==> src/rtl/serial_input_receiver.sv <==
`default_nettype none
// ============================================================================
//  Module      : serial_input_receiver
//  Description : Two-channel (left/right) MSB-first serial word receiver.
//                A one-cycle Frame pulse marks the MSB of each word. Both
//                channels are shifted in together. The completed words are
//                published on data_L/data_R with a one-cycle input_ready
//                pulse. Words can arrive back to back.
//
//                A Frame that arrives while a word is still incomplete
//                discards the partial word. It pulses frame_err and restarts
//                reception with the current bit as the MSB.
//
//                Optional zero-run detector, enabled by the macro
//                ZERO_DETECT_EN: allzeros_X is raised once a channel has
//                delivered ZERO_RUN consecutive all-zero words. It is cleared
//                by the first nonzero word. When the macro is undefined,
//                allzeros_L and allzeros_R are tied low.
//
//  Parameters  : WORD_W   - serial word length in bits (>= 2)
//                ZERO_RUN - consecutive zero words that mark a channel silent
//
//  Ports       : Dclk        in   clock, rising edge
//                Reset_n     in   asynchronous active-low reset
//                Frame       in   one-cycle pulse coincident with each MSB
//                InputL      in   left-channel serial bit
//                InputR      in   right-channel serial bit
//                data_L      out  last complete left word
//                data_R      out  last complete right word
//                input_ready out  one-cycle pulse when data_L/data_R update
//                allzeros_L  out  left channel silent (zero-run detector)
//                allzeros_R  out  right channel silent (zero-run detector)
//                frame_err   out  one-cycle pulse on a premature Frame
//
//  Revision    : 1.0  initial release
// ============================================================================
module serial_input_receiver #(
  parameter int WORD_W   = 16,
  parameter int ZERO_RUN = 800
) (
  input  logic              Dclk,
  input  logic              Reset_n,
  input  logic              Frame,
  input  logic              InputL,
  input  logic              InputR,
  output logic [WORD_W-1:0] data_L,
  output logic [WORD_W-1:0] data_R,
  output logic              input_ready,
  output logic              allzeros_L,
  output logic              allzeros_R,
  output logic              frame_err
);

  // bit_cnt only ever holds WORD_W-2 .. 0
  localparam int                 c_CNT_W     = (WORD_W > 2) ? $clog2(WORD_W) : 1;
  localparam logic [c_CNT_W-1:0] c_BIT_START = c_CNT_W'(WORD_W - 2);
  localparam logic [c_CNT_W-1:0] c_CNT_ONE   = c_CNT_W'(1);

  localparam logic [0:0] S_IDLE = 1'b0;
  localparam logic [0:0] S_RECV = 1'b1;

  logic [0:0]         r_state;
  logic [c_CNT_W-1:0] r_bit_cnt;
  logic [WORD_W-1:0]  r_shift_l;
  logic [WORD_W-1:0]  r_shift_r;
  logic               r_word_done;   // bit 0 was sampled on the previous edge
  logic [WORD_W-1:0]  r_data_l;
  logic [WORD_W-1:0]  r_data_r;
  logic               r_input_ready;
  logic               r_frame_err;

  // --------------------------------------------------------------------------
  // Reception FSM.
  // The FSM drops back to IDLE on the same edge that samples bit 0. It also
  // raises r_word_done, and the word is published on the following edge.
  // Because of this, a Frame in the cycle right after bit 0 is seen in IDLE
  // and starts the next word with no gap.
  // --------------------------------------------------------------------------
  always_ff @(posedge Dclk or negedge Reset_n) begin
    if (!Reset_n) begin
      r_state     <= S_IDLE;
      r_bit_cnt   <= '0;
      r_shift_l   <= '0;
      r_shift_r   <= '0;
      r_word_done <= 1'b0;
      r_frame_err <= 1'b0;
    end else begin
      r_word_done <= 1'b0;
      r_frame_err <= 1'b0;
      case (r_state)
        S_IDLE: begin
          if (Frame) begin
            r_shift_l[WORD_W-1] <= InputL;
            r_shift_r[WORD_W-1] <= InputR;
            r_bit_cnt           <= c_BIT_START;
            r_state             <= S_RECV;
          end
        end
        S_RECV: begin
          if (Frame) begin
            // Premature frame: abandon the partial word, restart at the MSB
            r_frame_err         <= 1'b1;
            r_shift_l[WORD_W-1] <= InputL;
            r_shift_r[WORD_W-1] <= InputR;
            r_bit_cnt           <= c_BIT_START;
          end else begin
            r_shift_l[r_bit_cnt] <= InputL;
            r_shift_r[r_bit_cnt] <= InputR;
            if (r_bit_cnt == '0) begin
              r_word_done <= 1'b1;
              r_state     <= S_IDLE;
            end else begin
              r_bit_cnt <= r_bit_cnt - c_CNT_ONE;
            end
          end
        end
        default: r_state <= S_IDLE;
      endcase
    end
  end

  // --------------------------------------------------------------------------
  // Output word registers. On the publish edge, the shift registers still
  // hold the finished word, even if a new Frame loads the MSB on that same
  // edge.
  // --------------------------------------------------------------------------
  always_ff @(posedge Dclk or negedge Reset_n) begin
    if (!Reset_n) begin
      r_data_l      <= '0;
      r_data_r      <= '0;
      r_input_ready <= 1'b0;
    end else begin
      r_input_ready <= r_word_done;
      if (r_word_done) begin
        r_data_l <= r_shift_l;
        r_data_r <= r_shift_r;
      end
    end
  end

  assign data_L      = r_data_l;
  assign data_R      = r_data_r;
  assign input_ready = r_input_ready;
  assign frame_err   = r_frame_err;

`ifdef ZERO_DETECT_EN
  // --------------------------------------------------------------------------
  // Zero-run detector. The counters advance only on published words, so
  // discarded partial words never affect them.
  // --------------------------------------------------------------------------
  localparam int                  c_ZCNT_W   = $clog2(ZERO_RUN + 1);
  localparam logic [c_ZCNT_W-1:0] c_ZERO_RUN = c_ZCNT_W'(ZERO_RUN);
  localparam logic [c_ZCNT_W-1:0] c_ZONE     = c_ZCNT_W'(1);

  logic [c_ZCNT_W-1:0] r_zcnt_l;
  logic [c_ZCNT_W-1:0] r_zcnt_r;
  logic [c_ZCNT_W-1:0] w_zcnt_l_next;
  logic [c_ZCNT_W-1:0] w_zcnt_r_next;
  logic                r_allzeros_l;
  logic                r_allzeros_r;

  // Counter value after the word now sitting in the shift register is
  // published: saturating increment on zero, clear on nonzero.
  always_comb begin
    w_zcnt_l_next = r_zcnt_l;
    if (r_shift_l != '0) begin
      w_zcnt_l_next = '0;
    end else if (r_zcnt_l != c_ZERO_RUN) begin
      w_zcnt_l_next = r_zcnt_l + c_ZONE;
    end

    w_zcnt_r_next = r_zcnt_r;
    if (r_shift_r != '0) begin
      w_zcnt_r_next = '0;
    end else if (r_zcnt_r != c_ZERO_RUN) begin
      w_zcnt_r_next = r_zcnt_r + c_ZONE;
    end
  end

  // The flags are computed from the next counter value. This lets them
  // change on the same edge as input_ready.
  always_ff @(posedge Dclk or negedge Reset_n) begin
    if (!Reset_n) begin
      r_zcnt_l     <= '0;
      r_zcnt_r     <= '0;
      r_allzeros_l <= 1'b0;
      r_allzeros_r <= 1'b0;
    end else if (r_word_done) begin
      r_zcnt_l     <= w_zcnt_l_next;
      r_zcnt_r     <= w_zcnt_r_next;
      r_allzeros_l <= (w_zcnt_l_next == c_ZERO_RUN);
      r_allzeros_r <= (w_zcnt_r_next == c_ZERO_RUN);
    end
  end

  assign allzeros_L = r_allzeros_l;
  assign allzeros_R = r_allzeros_r;
`else
  // Detector not built: ZERO_RUN is accepted for interface compatibility only
  logic w_unused_zero_run;
  assign w_unused_zero_run = (ZERO_RUN == 0);

  assign allzeros_L = 1'b0;
  assign allzeros_R = 1'b0;
`endif

endmodule
`default_nettype wire

==> config.mk <==
export PLATFORM = asap7
export DESIGN_NAME = serial_input_receiver
export DESIGN_NICKNAME = d
export VERILOG_FILES = /design/src/rtl/serial_input_receiver.sv
export SDC_FILE = /design/constraint.sdc
export NUM_CORES = 1
export LEC_CHECK = 0
export ABC_AREA = 1
export BUFFER_PORTS_ARGS = -buffer_cell BUFx4_ASAP7_75t_R
export CORE_MARGIN = 0.5
export CORE_UTILIZATION = 59
export CORNER = BC
export CTS_CLUSTER_DIAMETER = 10
export DETAILED_ROUTE_END_ITERATION = 10
export PLACE_DENSITY = 0.86
export SYNTH_ARGS = -nofsm -noshare
export SYNTH_HDL_FRONTEND = slang
export SYNTH_SLANG_ARGS = --single-unit
==> constraint.sdc <==
# times in ps, capacitances in fF
create_clock -name Dclk -period 227 [get_ports Dclk]
set_input_delay 11.35 -clock Dclk [delete_from_list [all_inputs] [get_ports Dclk]]
set_output_delay 11.35 -clock Dclk [all_outputs]
set_load 1 [all_outputs]
==> Word-level counts from Yosys, hierarchy flattened <==
Index checks and enable logic that the tools add are counted.
{ "word_totals": {"reg_bits": 72, "out_inout_bits": 36, "wordCells": 44} }
{ "classes": {"add_sub_neg": 1, "n_lt_le_gt_ge": 2, "eq_ne": 2, "muxes": 22, "bitwise": 2, "reduce_logical": 4} }
{ "ops": {"columns": ["cell", "n"], "rows": [
  ["16-bit bitwise mux", 2],
  ["1-bit 2-to-1 mux", 12],
  ["4-bit 2-to-1 mux", 3],
  ["4-bit case mux with 2 select lines", 1],
  ["1-bit case mux with 2 select lines", 3],
  ["4-bit by 5-bit < comparator with 1-bit output, second input constant", 1],
  ["1-bit demux with 4-bit select", 1],
  ["4-bit by 1-bit greater-or-equal comparator with 1-bit output, second input constant", 1],
  ["4-bit zero test", 1],
  ["2-bit AND reduction", 2],
  ["4-bit by 1-bit subtractor with 4-bit output, second input constant", 1],
  ["3-bit inequality test, second input constant", 1],
  ["2-bit inequality test, second input constant", 1],
  ["1-bit NOT", 2],
  ["1-bit logical AND", 1]
]} }

==> Depth between registers and ports, before layout <==
Gate-level depths: netlist of run 1.
{ "logic_depth": {"word_depth": 7, "mapped_depth": 7, "ltp_nobuf": 6} }

==> Worst setup path before layout of run 1 <==
No wires, ideal clock.
{ "synth_path": {"path_type": "register -> register", "startpoint": "register r_state", "endpoint": "register r_shift_l[5]", "setup_time_ps": 15.0, "t_arrival_ps": 152.4, "path_slack_ps": 59.6, "stages_incl_launch_ff": 7, "cell_sequence": "DFFASRHQNx1 NOR2x2 INVx6 NOR2x2 BUFx12f AO21x1 NAND2x1"} }
{ "synth_via": {"elab_chain_cells": 1} }
{ "synth_rtl": {"columns": ["element", "line", "source"], "rows": [
  ["start: declaration", "62", "logic [0:0] r_state;"],
  ["start signal: assignment", "81", "r_state <= S_IDLE;"],
  ["start signal: assignment", "96", "r_state <= S_RECV;"],
  ["start signal: assignment", "111", "r_state <= S_IDLE;"],
  ["2-bit AND reduction (no line)", null, null],
  ["end signal: indexed assignment", "93", "r_shift_l[WORD_W-1] <= InputL;"],
  ["end signal: indexed assignment", "103", "r_shift_l[WORD_W-1] <= InputL;"],
  ["end signal: indexed assignment", "107", "r_shift_l[r_bit_cnt] <= InputL;"],
  ["end: declaration", "64", "logic [WORD_W-1:0] r_shift_l;"]
]} }
Every way passes these cells.
A chain may end at the register's enable or synchronous reset.

==> Worst setup path in the final report of run 1 <==
{ "layout_path": {"startpoint": "register r_state", "endpoint": "register r_shift_r[7]"} }
{ "layout_via": {"elab_chain_cells": 1} }
{ "layout_rtl": {"columns": ["element", "line", "source"], "rows": [
  ["2-bit AND reduction (no line)", null, null],
  ["end signal: indexed assignment", "94", "r_shift_r[WORD_W-1] <= InputR;"],
  ["end signal: indexed assignment", "104", "r_shift_r[WORD_W-1] <= InputR;"],
  ["end signal: indexed assignment", "108", "r_shift_r[r_bit_cnt] <= InputR;"],
  ["end: declaration", "65", "logic [WORD_W-1:0] r_shift_r;"]
]} }
Every way passes these cells.

==> impl_metrics.py, run 1 <==
metrics = {
    "critical_path": {
        "path_delay_family": "simple AND/OR/NAND/NOR gates",
        "cp_max_fo": 15,
        "rrSetupSlack_ps": 35,
        "cp-end-kind": "register",
        "rr_worst_depth": 6,
        "reg2reg_from": "r_state",
        "cpMaxStageDelayCell": "DFFASRHQNx1",
        "worstReg2RegEnd": "r_shift_r[7]",
        "worstSetupStartpointType": "register",
        "critical_path_class": "reg2reg",
        "cp_data_arrival_time_ps": 225,
        "max_stage_delay_ps": 59,
        "required_ps": 259,
        "critical_path.cell_chain": "NOR2x2 > INVx6 > NOR2x2 > NAND2x1 > NOR2x1 > NOR2x1",
        "critPathBufInv": 1,
    },
    "synth": {
        "synth-seq-cells": 72,
        "synthTopCellsByCount": "DFFASRHQNx1 (72), INVx1 (65), NOR2x1 (52), AO21x1 (48), NAND2x1 (28)",
        "avgSynthCellArea_um2": 0.147,
        "ys_types": 22,
        "netlist.area_leader.share_pct": 51.9,
        "yosysMostFrequentCell": "DFFASRHQNx1",
        "ys_seq_area_share_pct": 51.9,
        "async_flop_share_pct": 100,
        "netlist_instances": 357,
        "yosysWarnings": 1,
        "syn_area_um2": 52.6,
        "yosys.area.top_type": "DFFASRHQNx1",
        "yosys_most_used_dff": "DFFASRHQNx1",
        "ys_top_cells_by_area": "DFFASRHQNx1 (52%), NOR2x1 (8.6%), AO21x1 (8.0%)",
    },
    "place": {
        "port_buffers": 38,
        "dp_slack_ps": 40.4,
        "hpwl_um": 496,
        "gp_congestion": 0.525,
    },
    "power_and_ir_drop": {
        "powerDensity_mw_per_mm2": 21400,
        "total_leakage_power_uw": 0.0293,
        "p_total_uw": 1310,
        "peakVddDrop_mv": 6.59,
    },
    "cts": {
        "clock_sinks": 72,
        "cts.clk_slew.worst_paths_ps": 24,
        "clock_path_buffers": 2,
        "cts_tree": "done",
        "cts_setup_buffers": 0,
        "cts-root-buf": "BUFx2",
        "cts_buffers": 9,
        "clock_latency_ps": 45,
        "h-tree-depth": 3,
    },
    "sta": {
        "fin_setup_tns_ps": 0,
        "setup_viol": 0,
        "skew_ps": 3.64,
        "rsz0062_at_grt": "no",
        "final.min_clock_period_ps": 192,
        "hold_viol": 13,
        "fmax_ghz": 5.20,
        "fin_crit_sh_pct": 84.7,
        "slew_violations": 0,
        "slew_headroom_pct": 50.7,
        "setup_ws_ps": 34.7,
        "tightest_slew_ps": 158,
        "hold_slack_ps": -8.16,
    },
    "route": {
        "wl_per_cell_um": 1.32,
        "wirelength_um": 705,
        "drc": 0,
        "avgViaCountPerCell": 5.64,
        "drt_iter0_drc": 67,
        "drtPass1Iterations": 4,
        "via_count": 3024,
        "postRouteAntennaNets": 0,
    },
    "grt": {
        "grt_max_degree": 73,
        "gr-total-overflow": 0,
        "track_usage_pct": 8.54,
        "grt_pass1_wl_um": 1220,
        "grt_pass1_vias": 2760,
    },
    "floorplan": {
        "die_area_um2": 109,
        "design.core.area_um2": 86.3,
        "die_w_um": 10.4,
        "rows": 34,
        "io_pins": 41,
        "die_y_um": 10.4,
        "start_util_pct": 61.0,
    },
    "final_layout": {
        "area_growth_syn_to_layout_pct": 16.6,
        "final_nets": 468,
        "drive_gt1_share_pct": 16.2,
        "fin_util_pct": 71.1,
        "antenna-diode-count": 0,
    },
    "run": {
        "drv_cap": 0,
    },
    "status": {
        "status": "finished with violations",
        "violations": "hold timing",
    },
    "min_path": {
        "hp-class": "in2async",
    },
}
-- worst max-delay path by stage --
stage	start	end	slack, ps	cells past startpoint
3_3_place_gp	r_state	r_shift_r[11]	45	6
6_report	r_state	r_shift_r[7]	35	6
2_1_floorplan	r_state	r_shift_l[5]	60	6
5_1_grt	r_state	r_shift_l[11]	27	6
4_1_cts	r_bit_cnt[2]	r_shift_r[7]	37	6
3_5_place_dp	r_bit_cnt[2]	r_shift_r[7]	40	6
-- final cells by class --
class | count | area, um^2
sequential | 72 | 27.3
fill | 448 | 24.9
multi-input combinational | 193 | 19.6
timing repair buffer | 46 | 4.56
tie | 74 | 3.24
inverter | 67 | 3.02
tap | 68 | 1.98
clock buffer | 15 | 1.62
clock inverter | 1 | 0.0729
-- routing by layer --
layer / vias to the layer above / part of all wire, % / wire, um / global-route usage, %
M6: 0 / 0 / 0 / 0
M7: - / 0 / 0 / 0
M1: 1221 / - / - / -
M2: 1625 / 39 / 275 / 20.2
M3: 148 / 50 / 354 / 16.9
M4: 30 / 7.4 / 52 / 2.17
M5: 0 / 3.0 / 21 / 3.09
-- through the flow --
stage	std cells	instance area [um^2]
after CTS	536	61.3
after global placement	515	59.3
after floorplan	429	55.7
after global routing	536	61.3
final	536	61.3
after detailed placement	515	59.3
-- cell usage in the layout (no fill, tap or decap) --
cell type / instances
AND2x2: 2
AND3x1: 1
AO21x1: 48
AOI21x1: 15
BUFx12: 2
BUFx2: 16
BUFx3: 2
BUFx4: 38
BUFx6f: 1
BUFx8: 2
DFFASRHQNx1: 72
INVx1: 65
INVx2: 1
INVx3: 1
INVx6: 1
NAND2x1: 28
NAND2x2: 2
NAND3x1: 17
NOR2x1: 52
NOR2x2: 5
OAI21x1: 20
OR2x2: 3
TIEHIx1: 72
TIELOx1: 2
-- where the power goes --
| part | switching (uW) | total (uW) | internal (uW) |
|---|---|---|---|
| combinational | 265 | 409 | 144 |
| clock | 158 | 323 | 165 |
| sequential | 83.8 | 581 | 497 |
-- registers in the layout (all words and copies together) (netlist names) --
register	cells
data_L	16
data_R	16
r_shift_l	16
r_shift_r	16
r_bit_cnt	4
frame_err	1
input_ready	1
r_state	1
r_word_done	1
-- cell families after synthesis --
| family | synth area share, % |
|---|---|
| DFF | 51.9 |
| buffers and inverters | 10.8 |
| AOI/OAI and AO/OA | 15.7 |
| and+or+nand+nor | 21.4 |
| other | 0.166 |
-- repair_timing --
| item | CTS | global route |
|---|---|---|
| gates resized for setup | 0 | 0 |
| hold buffers | 5 | 0 |
| hold endpoints to repair | 81 | 0 |
No activity file was read; power rests on OpenSTA's default activity.
==> run 2: changes to the inputs <==
- clock period: 227 -> 180 ps (I/O delays scaled with it)
==> impl_metrics.py, run 2 (same netlist as run 1, synthesis figures left out) <==
metrics = {
    "cts": {
        "clock_sinks": 72,
        "cts_buffers": 9,
        "cts.clk_slew.worst_paths_ps": 26,
        "cts_setup_buffers": 0,
        "clock_latency_ps": 46,
        "h-tree-depth": 3,
        "cts_resized": 0,
        "cts-root-buf": "BUFx2",
        "cts_tree": "done",
        "clock_path_buffers": 2,
    },
    "sta": {
        "setup_viol": 0,
        "tightest_slew_ps": 109,
        "rsz0062_at_grt": "no",
        "setup_ws_ps": 7.39,
        "fmax_ghz": 5.79,
        "slew_headroom_pct": 66.0,
        "fin_setup_tns_ps": 0,
        "skew_ps": 3.70,
        "final.min_clock_period_ps": 173,
        "slew_violations": 0,
        "hold_viol": 0,
        "fin_crit_sh_pct": 95.9,
    },
    "floorplan": {
        "io_pins": 41,
        "die_w_um": 10.4,
        "design.core.area_um2": 86.3,
        "die_area_um2": 109,
        "start_util_pct": 61.0,
        "die_y_um": 10.4,
        "rows": 34,
    },
    "critical_path": {
        "path_delay_family": "simple AND/OR/NAND/NOR gates",
        "required_ps": 213,
        "worstReg2RegEnd": "r_shift_l[7]",
        "rrSetupSlack_ps": 7,
        "critPathBufInv": 1,
        "cp_max_fo": 14,
        "cpMaxStageDelayCell": "DFFASRHQNx1",
        "cp-end-kind": "register",
        "max_stage_delay_ps": 54,
        "critical_path_class": "reg2reg",
        "worstSetupStartpointType": "register",
        "reg2reg_from": "r_bit_cnt[2]",
        "cp-startpoint": "r_bit_cnt[2]",
        "cp.depth": 6,
        "critical_path.cell_chain": "INVx1 > NAND2x1 > NOR2x2 > NAND2x1 > NOR2x1 > NOR2x1",
        "setup.worst_path.end": "r_shift_l[7]",
        "cp_data_arrival_time_ps": 206,
        "rr_worst_depth": 6,
    },
    "place": {
        "hpwl_um": 551,
        "dp_slack_ps": 11.9,
        "port_buffers": 38,
        "gp_congestion": 0.530,
    },
    "grt": {
        "use_m4_pct": 2.13,
        "track_usage_pct": 9.29,
        "grt_busiest_layer": "M2",
        "gr-total-overflow": 0,
        "grt_pass1_vias": 3002,
        "grt_max_degree": 58,
        "grt_util_m3_pct": 18.5,
        "grt_pass1_wl_um": 1320,
        "m2_usage_pct": 22.0,
    },
    "min_path": {
        "hp-class": "in2async",
    },
    "final_layout": {
        "fin_util_pct": 72.7,
        "layout_common_cells": "DFFASRHQNx1 (72), TIEHIx1 (72), INVx1 (65), NOR2x1 (52), AO21x1 (48)",
        "drive_gt1_share_pct": 18.7,
        "antenna-diode-count": 0,
        "area_growth_syn_to_layout_pct": 19.2,
        "final_nets": 482,
    },
    "status": {
        "status": "complete, no violations",
    },
    "route": {
        "drt_iter0_drc": 86,
        "via_count": 3206,
        "drc": 0,
        "wirelength_um": 769,
        "avgViaCountPerCell": 5.83,
        "drtPass1Iterations": 3,
        "wl_per_cell_um": 1.40,
        "postRouteAntennaNets": 0,
    },
    "power_and_ir_drop": {
        "powerDensity_mw_per_mm2": 27200,
        "p_total_uw": 1710,
        "peakVddDrop_mv": 8.73,
        "total_leakage_power_uw": 0.0307,
    },
    "run": {
        "drv_cap": 0,
    },
}
-- run 2: cell count changes in the layout (fill, tap and decap cells not counted), sizes merged --
cell,change
BUF,+12
INV,+2
-- run 2: what timing repair did --
action,CTS,global route
hold endpoints to repair,93,0
endpoints found under the setup margin,0,1
hold buffers,7,0
-- run 2: how the worst min path moves through the flow --
stage / from / slack (ps) / cells after the start / endpoint
5_1_grt: InputL / 0.9 / 4 / r_shift_l[3]
3_5_place_dp: Reset_n / 39 / 1 / data_L[15]
2_1_floorplan: Reset_n / -8 / 0 / data_L[0]
3_3_place_gp: Reset_n / 38 / 1 / data_L[15]
6_report: Reset_n / 1 / 3 / r_shift_r[14]
4_1_cts: InputL / 3 / 4 / r_shift_l[3]
-- run 2: report_power, final --
part           switching (uW)  leakage (uW)  internal [uW]
Sequential               88.0       0.00793            626
Clock                     216       0.00133            202
Combinational             362        0.0215            211
Total                     667        0.0307           1040
-- run 2: through the flow --
step / cell area [um^2] / std cells / hold slack [ps]
4_1_cts: 62.7 / 550 / 2.64
5_1_grt: 62.7 / 550 / 0.927
2_1_floorplan: 55.7 / 429 / -7.90
6_report: 62.7 / 550 / 1.30
3_5_place_dp: 60.4 / 527 / 38.8
3_3_place_gp: 60.4 / 527 / 38.0
-- run 2: worst reg2reg max path: stages (launching register included) --
cell,delay [ps]
DFFASRHQNx1,54
INVx1,18
NAND2x1,16
NOR2x2,27
NAND2x1,24
NOR2x1,12
NOR2x1,9
-- run 2: area by class of cell --
type	instances	area, um^2
well taps	68	1.98
clock inverters	3	0.248
inverters	67	3.02
multi-input cells	193	19.6
fillers	450	23.6
flip-flops and latches	72	27.3
clock buffers	13	1.47
tie cells	74	3.24
repair buffers	60	5.88
-- run 2: layer usage --
| metal | part of all wire [%] | up-vias | wire [um] |
|---|---|---|---|
| M1 | - | 1249 | - |
| M2 | 37 | 1737 | 286 |
| M3 | 50 | 190 | 386 |
| M4 | 9.6 | 30 | 74 |
| M5 | 2.9 | 0 | 22 |
| M6 | 0 | 0 | 0 |
| M7 | 0 | - | 0 |
